`src/rtl/piso_frame_tx.sv`:
```
// Framed parallel-in/serial-out transmitter.
// Frame on SO: start(1), N data bits, optional even parity, stop(0); idle level 0.
// SO is registered: each edge loads the bit that belongs to the state being entered.
module piso_frame_tx #(
  parameter int N         = 5,
  parameter int MSB_FIRST = 0,
  parameter int PARITY_EN = 1
) (
  input  logic         clk,
  input  logic         reset,
  input  logic [N-1:0] din,
  input  logic         load_valid,
  output logic         load_ready,
  output logic         SO,
  output logic         frame_active,
  output logic         done
);

  localparam int CW = $clog2(N);

  typedef enum logic [2:0] {IDLE, START, DATA, PARITY, STOP} state_t;

  state_t         state, state_nxt;
  logic [N-1:0]   sh, sh_nxt, sh_shift;
  logic [CW-1:0]  cnt, cnt_nxt;
  logic           par, par_nxt;
  logic           so_nxt;
  logic           bit_out;
  logic           accept;

  // Ready only where a new word can start without a gap; held low during reset
  assign load_ready   = !reset && (state == IDLE || state == STOP);
  assign accept       = load_valid && load_ready;
  assign frame_active = (state != IDLE);
  assign done         = (state == STOP);

  // Exit bit and shift direction follow the bit order
  assign bit_out  = (MSB_FIRST != 0) ? sh[N-1] : sh[0];
  assign sh_shift = (MSB_FIRST != 0) ? {sh[N-2:0], 1'b0} : {1'b0, sh[N-1:1]};

  // Next state, next SO bit and datapath updates
  always_comb begin
    state_nxt = state;
    sh_nxt    = sh;
    cnt_nxt   = cnt;
    par_nxt   = par;
    so_nxt    = 1'b0;
    case (state)
      IDLE, STOP: begin
        if (accept) begin
          state_nxt = START;
          sh_nxt    = din;
          par_nxt   = ^din;
          so_nxt    = 1'b1;
        end else begin
          state_nxt = IDLE;
        end
      end
      START: begin
        state_nxt = DATA;
        so_nxt    = bit_out;
        sh_nxt    = sh_shift;
        cnt_nxt   = '0;
      end
      DATA: begin
        if (cnt == CW'(N-1)) begin
          cnt_nxt = '0;
          if (PARITY_EN != 0) begin
            state_nxt = PARITY;
            so_nxt    = par;
          end else begin
            state_nxt = STOP;
          end
        end else begin
          cnt_nxt = cnt + CW'(1);
          so_nxt  = bit_out;
          sh_nxt  = sh_shift;
        end
      end
      PARITY: state_nxt = STOP;
      default: state_nxt = IDLE;
    endcase
  end

  // State and datapath registers; synchronous reset abandons any frame
  always_ff @(posedge clk) begin
    if (reset) begin
      state <= IDLE;
      SO    <= 1'b0;
      sh    <= '0;
      cnt   <= '0;
      par   <= 1'b0;
    end else begin
      state <= state_nxt;
      SO    <= so_nxt;
      sh    <= sh_nxt;
      cnt   <= cnt_nxt;
      par   <= par_nxt;
    end
  end

endmodule
```
`config.mk`:
```
export PLATFORM = ihp-sg13g2
export DESIGN_NAME = piso_frame_tx
export DESIGN_NICKNAME = d
export VERILOG_FILES = /design/src/rtl/piso_frame_tx.sv
export SDC_FILE = /design/constraint.sdc
export NUM_CORES = 1
export LEC_CHECK = 0
export BUFFER_PORTS_ARGS = -buffer_cell sg13g2_buf_2
export CORE_AREA = 25 25 88 91
export CTS_CLUSTER_SIZE = 4
export DETAILED_ROUTE_END_ITERATION = 10
export DIE_AREA = 0 0 113 116
export GPL_ROUTABILITY_DRIVEN = 0
export PLACE_DENSITY = 0.57
export SLEW_MARGIN = 20
export SYNTH_ARGS = -nofsm -noshare
export SYNTH_HDL_FRONTEND = slang
export SYNTH_SLANG_ARGS = --single-unit
```
`constraint.sdc`:
```
create_clock -name clk -period 2.1 [get_ports clk]
set_input_delay 0.42 -clock clk [delete_from_list [all_inputs] [get_ports clk]]
set_output_delay 0.42 -clock clk [all_outputs]
set_load 0.01 [all_outputs]
```
==> results of run 1 <==
-- logic make-up after synthesis --
group / Yosys count / share of synthesized area
multiplexers: 1 / 0.0114
XOR/XNOR: 6 / 0.0545
AO/OA/AOI/OAI: 25 / 0.145
buffers and inverters: 19 / 0.111
AND/OR/NAND/NOR: 43 / 0.275
other: 1 / 0.00454
flip-flops: 13 / 0.398
-- state kept, by name, summed over array words and instances, names as in the netlist --
register,cells
sh,5
cnt,3
par,1
SO,1
state,3
-- metal layers --
layer,GRT usage,wire (µm)
Metal5,0,0
Metal4,0,66
Metal3,0.0529,1330
Metal2,0.0767,1340
-- worst register-to-register path, stage delays in order, from the launching register on --
cell,delay (ns)
dfrbpq_1,0.27
xor2_1,0.30
a22oi_1,0.17
buf_1,0.16
or4_1,0.22
and3_1,0.08
-- layout by cell type, fill, tap and decap left out, drive strengths merged, types with 5 or more instances in the layout --
cell type	instances
and3	6
a21oi	12
nor3	5
nand2	5
inv	14
tiehi	13
dfrbpq	13
buf	20
o21ai	10
-- layout make-up --
type                    count  area share
repair buffers             17      0.0817
multi-input cells          75       0.443
clock inverters             1     0.00310
inverters                  13      0.0403
flip-flops and latches     13       0.363
clock buffers               3      0.0155
tie cells                  13      0.0538
-- final timing paths --
path | to
worst max-delay path | done
worst min-delay path | sh[4]
worst max register to register | sh[2]
worst min register to register | sh[4]
-- report_power, final --
group | internal (mW) | switching [mW] | total [mW]
clock | 0.0303 | 0.0555 | 0.0859
sequential | 0.359 | 0.00750 | 0.367
combinational | 0.0423 | 0.0553 | 0.0976
total | 0.432 | 0.118 | 0.550
-- per-stage QoR --
step | std cells | util | cell area (µm²)
floorplan | 120 | - | 1690
CTS | 135 | 0.438 | 1750
finish | 135 | 0.438 | 1750
detailed placement | 131 | 0.429 | 1720
global route | 135 | 0.438 | 1750
global placement | 131 | 0.429 | 1720
==> flow_metrics.env, run 1 <==
export IMPL_worstSetupEndpointType="output port"
export IMPL_fp_dieH_um=116
export IMPL_synth_ff_type="dfrbpq_1"
export IMPL_ys_seq_elements=13
export IMPL_cts_root_buf="buf_2"
export IMPL_ir_worst_vdd_mv=1.43
export IMPL_cts_max_level=1
export IMPL_tightest_slew_ns=0.276
export IMPL_period_share=0.669
export IMPL_vias_per_cell=5.76
export IMPL_syn_avg_cell_area_um2=14.8
export IMPL_fmax_ghz=0.712
export IMPL_seq_area_frac_synth=0.398
export IMPL_port_buffers=11
export IMPL_insertion_delay_ns=0.18
export IMPL_slowest_stage="dfrbpq_1"
export IMPL_first_pass_iters=4
export IMPL_gr_total_overflow=0
export IMPL_critical_path_arrival_ns=0.98
export IMPL_clkSlewWorstSetupHoldPaths_ns=0.09
export IMPL_hold_slack_ns=0.338
export IMPL_fin_nets=144
export IMPL_hold_viol_final=0
export IMPL_r2r_start="state[0]"
export IMPL_cp_num_buf_inv=2
export IMPL_critPathMaxStageDelay_ns=0.26
export IMPL_die_w_um=113
export IMPL_setup_violations=0
export IMPL_grt_max_degree=9
export IMPL_reg2reg_slack_ns=0.78
export IMPL_setup_slack_ns=0.695
export IMPL_clockBufferDepth=2
export IMPL_yosysTopAreaCell="dfrbpq_1"
export IMPL_rsz0062_at_grt="no"
export IMPL_io_pins=12
export IMPL_wl_per_cell_um=20.3
export IMPL_postSynthCellCount=108
export IMPL_grt_pass1_wl_um=4650
export IMPL_crit_family="simple AND/OR/NAND/NOR gates"
export IMPL_cts_setup_buffers=0
export IMPL_start_util=0.399
export IMPL_slew_headroom=0.890
export IMPL_multi_input_area_um2=777
export IMPL_drv_cap=0
export IMPL_placeableCoreArea_mm2=0.00401
export IMPL_fin_crit_ns=1.40
export IMPL_antenna_left=0
export IMPL_hold_depth=2
export IMPL_cts_buffers=3
export IMPL_worstHoldPathType="reg2reg"
export IMPL_grt_pass1_vias=796
export IMPL_total_power_uw=550
export IMPL_antenna_found_initial=0
export IMPL_remaining_drc_errors=0
export IMPL_crit_chain="buf_1 -> nor2_1 -> and2_1 -> buf_2"
export IMPL_critPathRequiredTime_ns=1.68
export IMPL_cts_num_sinks=13
export IMPL_ctsHoldBuffers=0
export IMPL_drt_iter0_drc=102
export IMPL_fill_cells=267
export IMPL_syn_area_mm2=0.00160
export IMPL_via_count=778
export IMPL_drv_fanout=0
export IMPL_synth_common_cells="dfrbpq_1, inv_1, a21oi_1"
export IMPL_min_from="sh[4]"
export IMPL_rows=17
export IMPL_insertedDiodeCount=0
export IMPL_place_hpwl_um=2190
export IMPL_synth_distinct_cells=28
export IMPL_status="finished clean"
export IMPL_yosysWarningCount=1
export IMPL_drt_total_wl_um=2740
export IMPL_power_leakage_nw=144
export IMPL_path_depth=4
export IMPL_regArea_um2=637
export IMPL_r2r_cells=5
export IMPL_synthTopCellsByArea="dfrbpq_1, a21oi_1, o21ai_1"
export IMPL_cp_max_fo=6
export IMPL_synth_top_area_share=0.398
export IMPL_cts_tree="built"
export IMPL_fin_skew_ns=0.0130
export IMPL_area_growth_pct=9.76
export IMPL_taps=0
export IMPL_cts_resized_gates=0
export IMPL_p_per_area_mw_per_mm2=314
export IMPL_grt_usage=0.0319
export IMPL_drv_slew=0
export IMPL_place_ws_ns=0.769
export IMPL_cp_start_kind="register"
export IMPL_layout_drive_gt1_share=0.104
export IMPL_startpoint="state[0]"
export IMPL_fin_tns_setup_ns=0
export IMPL_die_area_mm2=0.0131
export IMPL_criticalPathCategory="reg2out"
Power figures use the tool's default switching activity.
==> run 2, diff against run 1 <==
- clock period: 2.1 -> 1.4 ns (I/O delays scaled with it)
==> run 2 against run 1 <==
- via count grew 1.3%
- worst hold slack lost 0.014 ns
- core utilization grew 0.18 points
- sequential power grew 51%
- combinational power grew 51%
- first-iteration DRC count shrank 33%
- clock power grew 43%
- critical path type is now reg2reg
- flip-flop and latch count is the same
- setup slack lost 0.47 ns
==> flow_metrics.env, run 2 (synthesized netlist as in run 1, its figures left out) <==
export IMPL_status="finished clean"
export IMPL_worstSetupEndpointType="register"
export IMPL_seq_power_share=0.673
export IMPL_placeableCoreArea_mm2=0.00401
export IMPL_via_count=788
export IMPL_place_ws_ns=0.214
export IMPL_power_leakage_nw=144
export IMPL_place_hpwl_um=2230
export IMPL_p_sw_frac=0.210
export IMPL_rows=17
export IMPL_drv_slew=0
export IMPL_critPathRequiredTime_ns=1.46
export IMPL_grt_pass1_vias=809
export IMPL_regMostFlops="sh"
export IMPL_r2r_end="sh[2]"
export IMPL_ir_worst_vdd_mv=2.52
export IMPL_crit_chain="nor2_1 -> a22oi_1 -> buf_1 -> o21ai_1 -> and3_1"
export IMPL_intPower_uw=650
export IMPL_cts_resized_gates=0
export IMPL_layout_drive_gt1_share=0.103
export IMPL_first_pass_iters=4
export IMPL_wl_metal4_um=94
export IMPL_reg2reg_slack_ns=0.22
export IMPL_critPathMaxStageDelay_ns=0.27
export IMPL_grt_max_degree=9
export IMPL_wl_per_cell_um=20.5
export IMPL_fin_nets=145
export IMPL_route_metal3_wl_um=1290
export IMPL_die_area_mm2=0.0131
export IMPL_clkSlewWorstSetupHoldPaths_ns=0.08
export IMPL_p_comb_frac=0.178
export IMPL_drv_fanout=0
export IMPL_cts_buffers=3
export IMPL_setup_violations=0
export IMPL_grt_pass1_wl_um=4680
export IMPL_cp_max_fo=8
export IMPL_switchingPower_uw=173
export IMPL_taps=0
export IMPL_min_from="din[4]"
export IMPL_setup_slack_ns=0.220
export IMPL_ctsHoldBuffers=0
export IMPL_cp_start_kind="register"
export IMPL_cts_max_level=1
export IMPL_clockBufferDepth=2
export IMPL_drt_iter0_drc=68
export IMPL_clockPowerShare=0.149
export IMPL_antenna_left=0
export IMPL_fin_crit_ns=1.18
export IMPL_crit_family="simple AND/OR/NAND/NOR gates"
export IMPL_period_share=0.843
export IMPL_remaining_drc_errors=0
export IMPL_p_per_area_mw_per_mm2=467
export IMPL_drt_total_wl_um=2790
export IMPL_area_growth_pct=10.2
export IMPL_start_util=0.399
export IMPL_worstHoldPathType="in2reg"
export IMPL_gr_total_overflow=0
export IMPL_hold_viol_final=0
export IMPL_largest_register_ff_count=5
export IMPL_mostFrequentLayoutCells="inv_1, buf_2, dfrbpq_1, tiehi, a21oi_1"
export IMPL_slowest_stage="dfrbpq_1"
export IMPL_cts_num_sinks=13
export IMPL_antenna_found_initial=0
export IMPL_tightest_slew_ns=0.259
export IMPL_metal2Wirelength_um=1410
export IMPL_min_to="sh[4]"
export IMPL_rsz0062_at_grt="no"
export IMPL_cp_num_buf_inv=1
export IMPL_r2r_start="state[0]"
export IMPL_slew_headroom=0.897
export IMPL_reg_top3="sh: 5 flops, cnt: 3 flops, state: 3 flops"
export IMPL_fp_dieH_um=116
export IMPL_vias_per_cell=5.79
export IMPL_insertedDiodeCount=0
export IMPL_hold_depth=3
export IMPL_drv_cap=0
export IMPL_insertion_delay_ns=0.17
export IMPL_fin_skew_ns=0.00614
export IMPL_cts_setup_buffers=0
export IMPL_r2r_cells=5
export IMPL_fin_tns_setup_ns=0
export IMPL_port_buffers=11
export IMPL_io_pins=12
export IMPL_die_w_um=113
export IMPL_fmax_ghz=0.848
export IMPL_cts_root_buf="buf_2"
export IMPL_criticalPathCategory="reg2reg"
export IMPL_critical_path_arrival_ns=1.24
export IMPL_cts_tree="built"
export IMPL_grt_usage=0.0318
==> run 2: worst max-delay path by stage <==
stage / startpoint / to / slack, ns / depth (start not counted)
6_report: state[0] / sh[2] / 0.22 / 5
5_1_grt: state[0] / sh[2] / 0.11 / 5
4_1_cts: state[0] / sh[2] / 0.22 / 5
3_5_place_dp: load_valid / sh[2] / 0.21 / 6
3_3_place_gp: load_valid / sh[1] / 0.27 / 6
2_1_floorplan: state[0] / sh[0] / 0.31 / 6
==> run 2: worst min-delay path, stage by stage <==
cell and delay (ns):
buf_2 0.07, nand4_1 0.05, a21oi_1 0.06
==> run 2: routing by layer <==
| layer | up-vias | part of all wire | track usage |
|---|---|---|---|
| Metal5 | - | 0 | 0 |
| Metal4 | 0 | 0.034 | 0 |
| Metal3 | 17 | 0.46 | 0.0538 |
| Metal2 | 344 | 0.50 | 0.0752 |
| Metal1 | 427 | - | - |
==> run 2: power groups by stage <==
stage / sequential (mW) / combinational (mW) / clock, mW
floorplan: 0.559 / 0.124 / 0
global placement: 0.564 / 0.145 / 0
detailed placement: 0.565 / 0.147 / 0
CTS: 0.554 / 0.148 / 0.127
global route: 0.555 / 0.166 / 0.140
finish: 0.554 / 0.147 / 0.123
==> run 2: through the flow <==
stage	utilization	total power, mW	area (µm²)	hold slack, ns	cells
finish	0.439	0.823	1760	0.323	136
global route	0.439	0.861	1760	0.319	136
CTS	0.439	0.829	1760	0.320	136
detailed placement	0.431	0.713	1730	0.316	132
global placement	0.431	0.710	1730	0.317	132
floorplan	-	0.683	1690	0.284	120
==> run 2: final cells by class <==
class,count,area [µm²]
clock inverters,1,5.44
repair buffers,18,151
fillers,261,2250
tie cells,13,94.3
multi-input cells,75,777
flip-flops and latches,13,637
clock buffers,3,27.2
inverters,13,70.8
==> run 3, diff against run 2 <==
- clock period: 1.4 -> 1.2 ns (I/O delays scaled with it)
==> run 3 against run 2 <==
- clock skew decreased by 0.00076 ns
- largest power group unchanged
- power increased by 18%
- register-to-register slack got worse by 0.09 ns
- die area unchanged
- sequential power increased by 17%
- design area increased by 1.1%
- non-clock buffer count increased by 2
- sequential share of layout area decreased by 0.20 points
- setup slack got worse by 0.096 ns
- global-route usage increased by 0.070 points
- flip-flop and latch count unchanged
- critical path depth decreased by 1
==> flow_metrics.env, run 3 (synthesized netlist as in run 1, its figures left out) <==
export IMPL_reg_top3="sh: 5 flops, cnt: 3 flops, state: 3 flops"
export IMPL_drv_cap=0
export IMPL_min_from="din[4]"
export IMPL_hold_depth=3
export IMPL_taps=0
export IMPL_critical_path_arrival_ns=0.84
export IMPL_period_share=0.897
export IMPL_min_to="sh[4]"
export IMPL_cp_start_kind="register"
export IMPL_drt_total_wl_um=2860
export IMPL_critPathRequiredTime_ns=0.96
export IMPL_fin_area_mm2=0.00178
export IMPL_multi_input_area_um2=778
export IMPL_grt_pass1_vias=853
export IMPL_worstHoldPathType="in2reg"
export IMPL_ir_worst_vdd_mv=2.20
export IMPL_remaining_drc_errors=0
export IMPL_rsz0062_at_grt="no"
export IMPL_fin_tns_setup_ns=0
export IMPL_layoutNonFillerInstCount=138
export IMPL_area_growth_pct=11.5
export IMPL_regMostFlops="sh"
export IMPL_cts_buffers=3
export IMPL_cts_tree="built"
export IMPL_fin_nets=147
export IMPL_switchingPower_uw=208
export IMPL_first_pass_iters=4
export IMPL_start_util=0.399
export IMPL_worstSetupEndpointType="output port"
export IMPL_die_area_mm2=0.0131
export IMPL_clkSlewWorstSetupHoldPaths_ns=0.08
export IMPL_drv_fanout=0
export IMPL_grt_pass1_wl_um=4800
export IMPL_fmax_ghz=0.929
export IMPL_grt_max_degree=9
export IMPL_insertedDiodeCount=0
export IMPL_die_w_um=113
export IMPL_cts_max_level=1
export IMPL_cts_num_sinks=13
export IMPL_fin_skew_ns=0.00538
export IMPL_fp_dieH_um=116
export IMPL_status="finished clean"
export IMPL_ctsHoldBuffers=0
export IMPL_antenna_left=0
export IMPL_dp_cells=135
export IMPL_p_sw_frac=0.215
export IMPL_mostFrequentLayoutCells="inv_1, buf_2, tiehi"
export IMPL_reg2reg_slack_ns=0.13
export IMPL_place_ws_ns=0.0680
export IMPL_drt_iter0_drc=93
export IMPL_slew_headroom=0.898
export IMPL_setup_slack_ns=0.124
export IMPL_rows=17
export IMPL_seq_power_share=0.668
export IMPL_largest_register_ff_count=5
export IMPL_hold_viol_final=0
export IMPL_vias_per_cell=5.88
export IMPL_p_per_area_mw_per_mm2=544
export IMPL_insertion_delay_ns=0.18
export IMPL_port_buffers=11
export IMPL_criticalPathCategory="reg2out"
export IMPL_io_pins=12
export IMPL_setup_violations=0
export IMPL_intPower_uw=762
export IMPL_r2r_end="sh[3]"
export IMPL_place_area_mm2=0.00175
export IMPL_fin_crit_ns=1.08
export IMPL_cts_setup_buffers=0
export IMPL_clockPowerShare=0.151
export IMPL_cts_root_buf="buf_2"
export IMPL_tightest_slew_ns=0.257
export IMPL_cp_max_fo=8
export IMPL_gr_total_overflow=0
export IMPL_layout_drive_gt1_share=0.123
export IMPL_drv_slew=0
export IMPL_fill_cells=254
export IMPL_p_comb_frac=0.181
export IMPL_antenna_found_initial=0
export IMPL_power_leakage_nw=144
export IMPL_r2r_cells=5
export IMPL_clockBufferDepth=2
export IMPL_wl_per_cell_um=20.7
export IMPL_placeableCoreArea_mm2=0.00401
export IMPL_place_hpwl_um=2280
export IMPL_grt_usage=0.0325
export IMPL_via_count=811
export IMPL_r2r_start="state[0]"
export IMPL_regArea_um2=640
[run 3: cell types whose count changed in the layout (fill, tap and decap cells not counted), sizes merged]
cell / delta
buf: +2
[run 3: worst max-delay path by stage]
| stage | start | end | slack [ns] | cells after the start |
|---|---|---|---|---|
| 3_3_place_gp | load_valid | sh[2] | 0.11 | 6 |
| 5_1_grt | state[2] | sh[2] | 0.02 | 5 |
| 2_1_floorplan | state[0] | sh[0] | 0.11 | 6 |
| 6_report | state[0] | done | 0.12 | 4 |
| 3_5_place_dp | load_valid | sh[3] | 0.07 | 6 |
| 4_1_cts | state[1] | frame_active | 0.05 | 5 |
[run 3: layout make-up]
class / count / area share
repair buffers: 20 / 0.0927
inverters: 13 / 0.0397
clock inverters: 1 / 0.00305
clock buffers: 3 / 0.0153
flip-flops and latches: 13 / 0.359
tie cells: 13 / 0.0530
multi-input cells: 75 / 0.437
[run 3: power groups by stage]
stage | Sequential, mW | Combinational (mW) | Clock [mW]
final | 0.648 | 0.175 | 0.146
after global routing | 0.649 | 0.198 | 0.169
after CTS | 0.646 | 0.177 | 0.150
after detailed placement | 0.660 | 0.175 | 0
after global placement | 0.659 | 0.172 | 0
after floorplan | 0.652 | 0.145 | 0
[run 3: repair_timing]
action | CTS | global route
endpoints found under the hold margin | 0 | 0
endpoints found under the setup margin | 0 | 6
gates resized for setup | 0 | 3
[run 3: layer usage]
metal / share of wire / track usage / routed length (µm) / up-vias
Metal5: 0 / 0 / 0 / -
Metal3: 0.47 / 0.0546 / 1350 / 18
Metal4: 0.021 / 0 / 59 / 0
Metal1: - / - / - / 429
Metal2: 0.51 / 0.0774 / 1440 / 364
[run 3: critical path, stage by stage, from the launching register on]
cell      delay (ns)
dfrbpq_2        0.25
nor2_1          0.09
buf_1           0.12
and2_1          0.11
buf_2           0.09
[run 3: through the flow]
stage | util | total power, mW | hold WS [ns]
6_report | 0.444 | 0.970 | 0.285
5_1_grt | 0.444 | 1.02 | 0.282
4_1_cts | 0.445 | 0.973 | 0.282
3_5_place_dp | 0.437 | 0.835 | 0.314
3_3_place_gp | 0.437 | 0.831 | 0.319
2_1_floorplan | - | 0.797 | 0.284
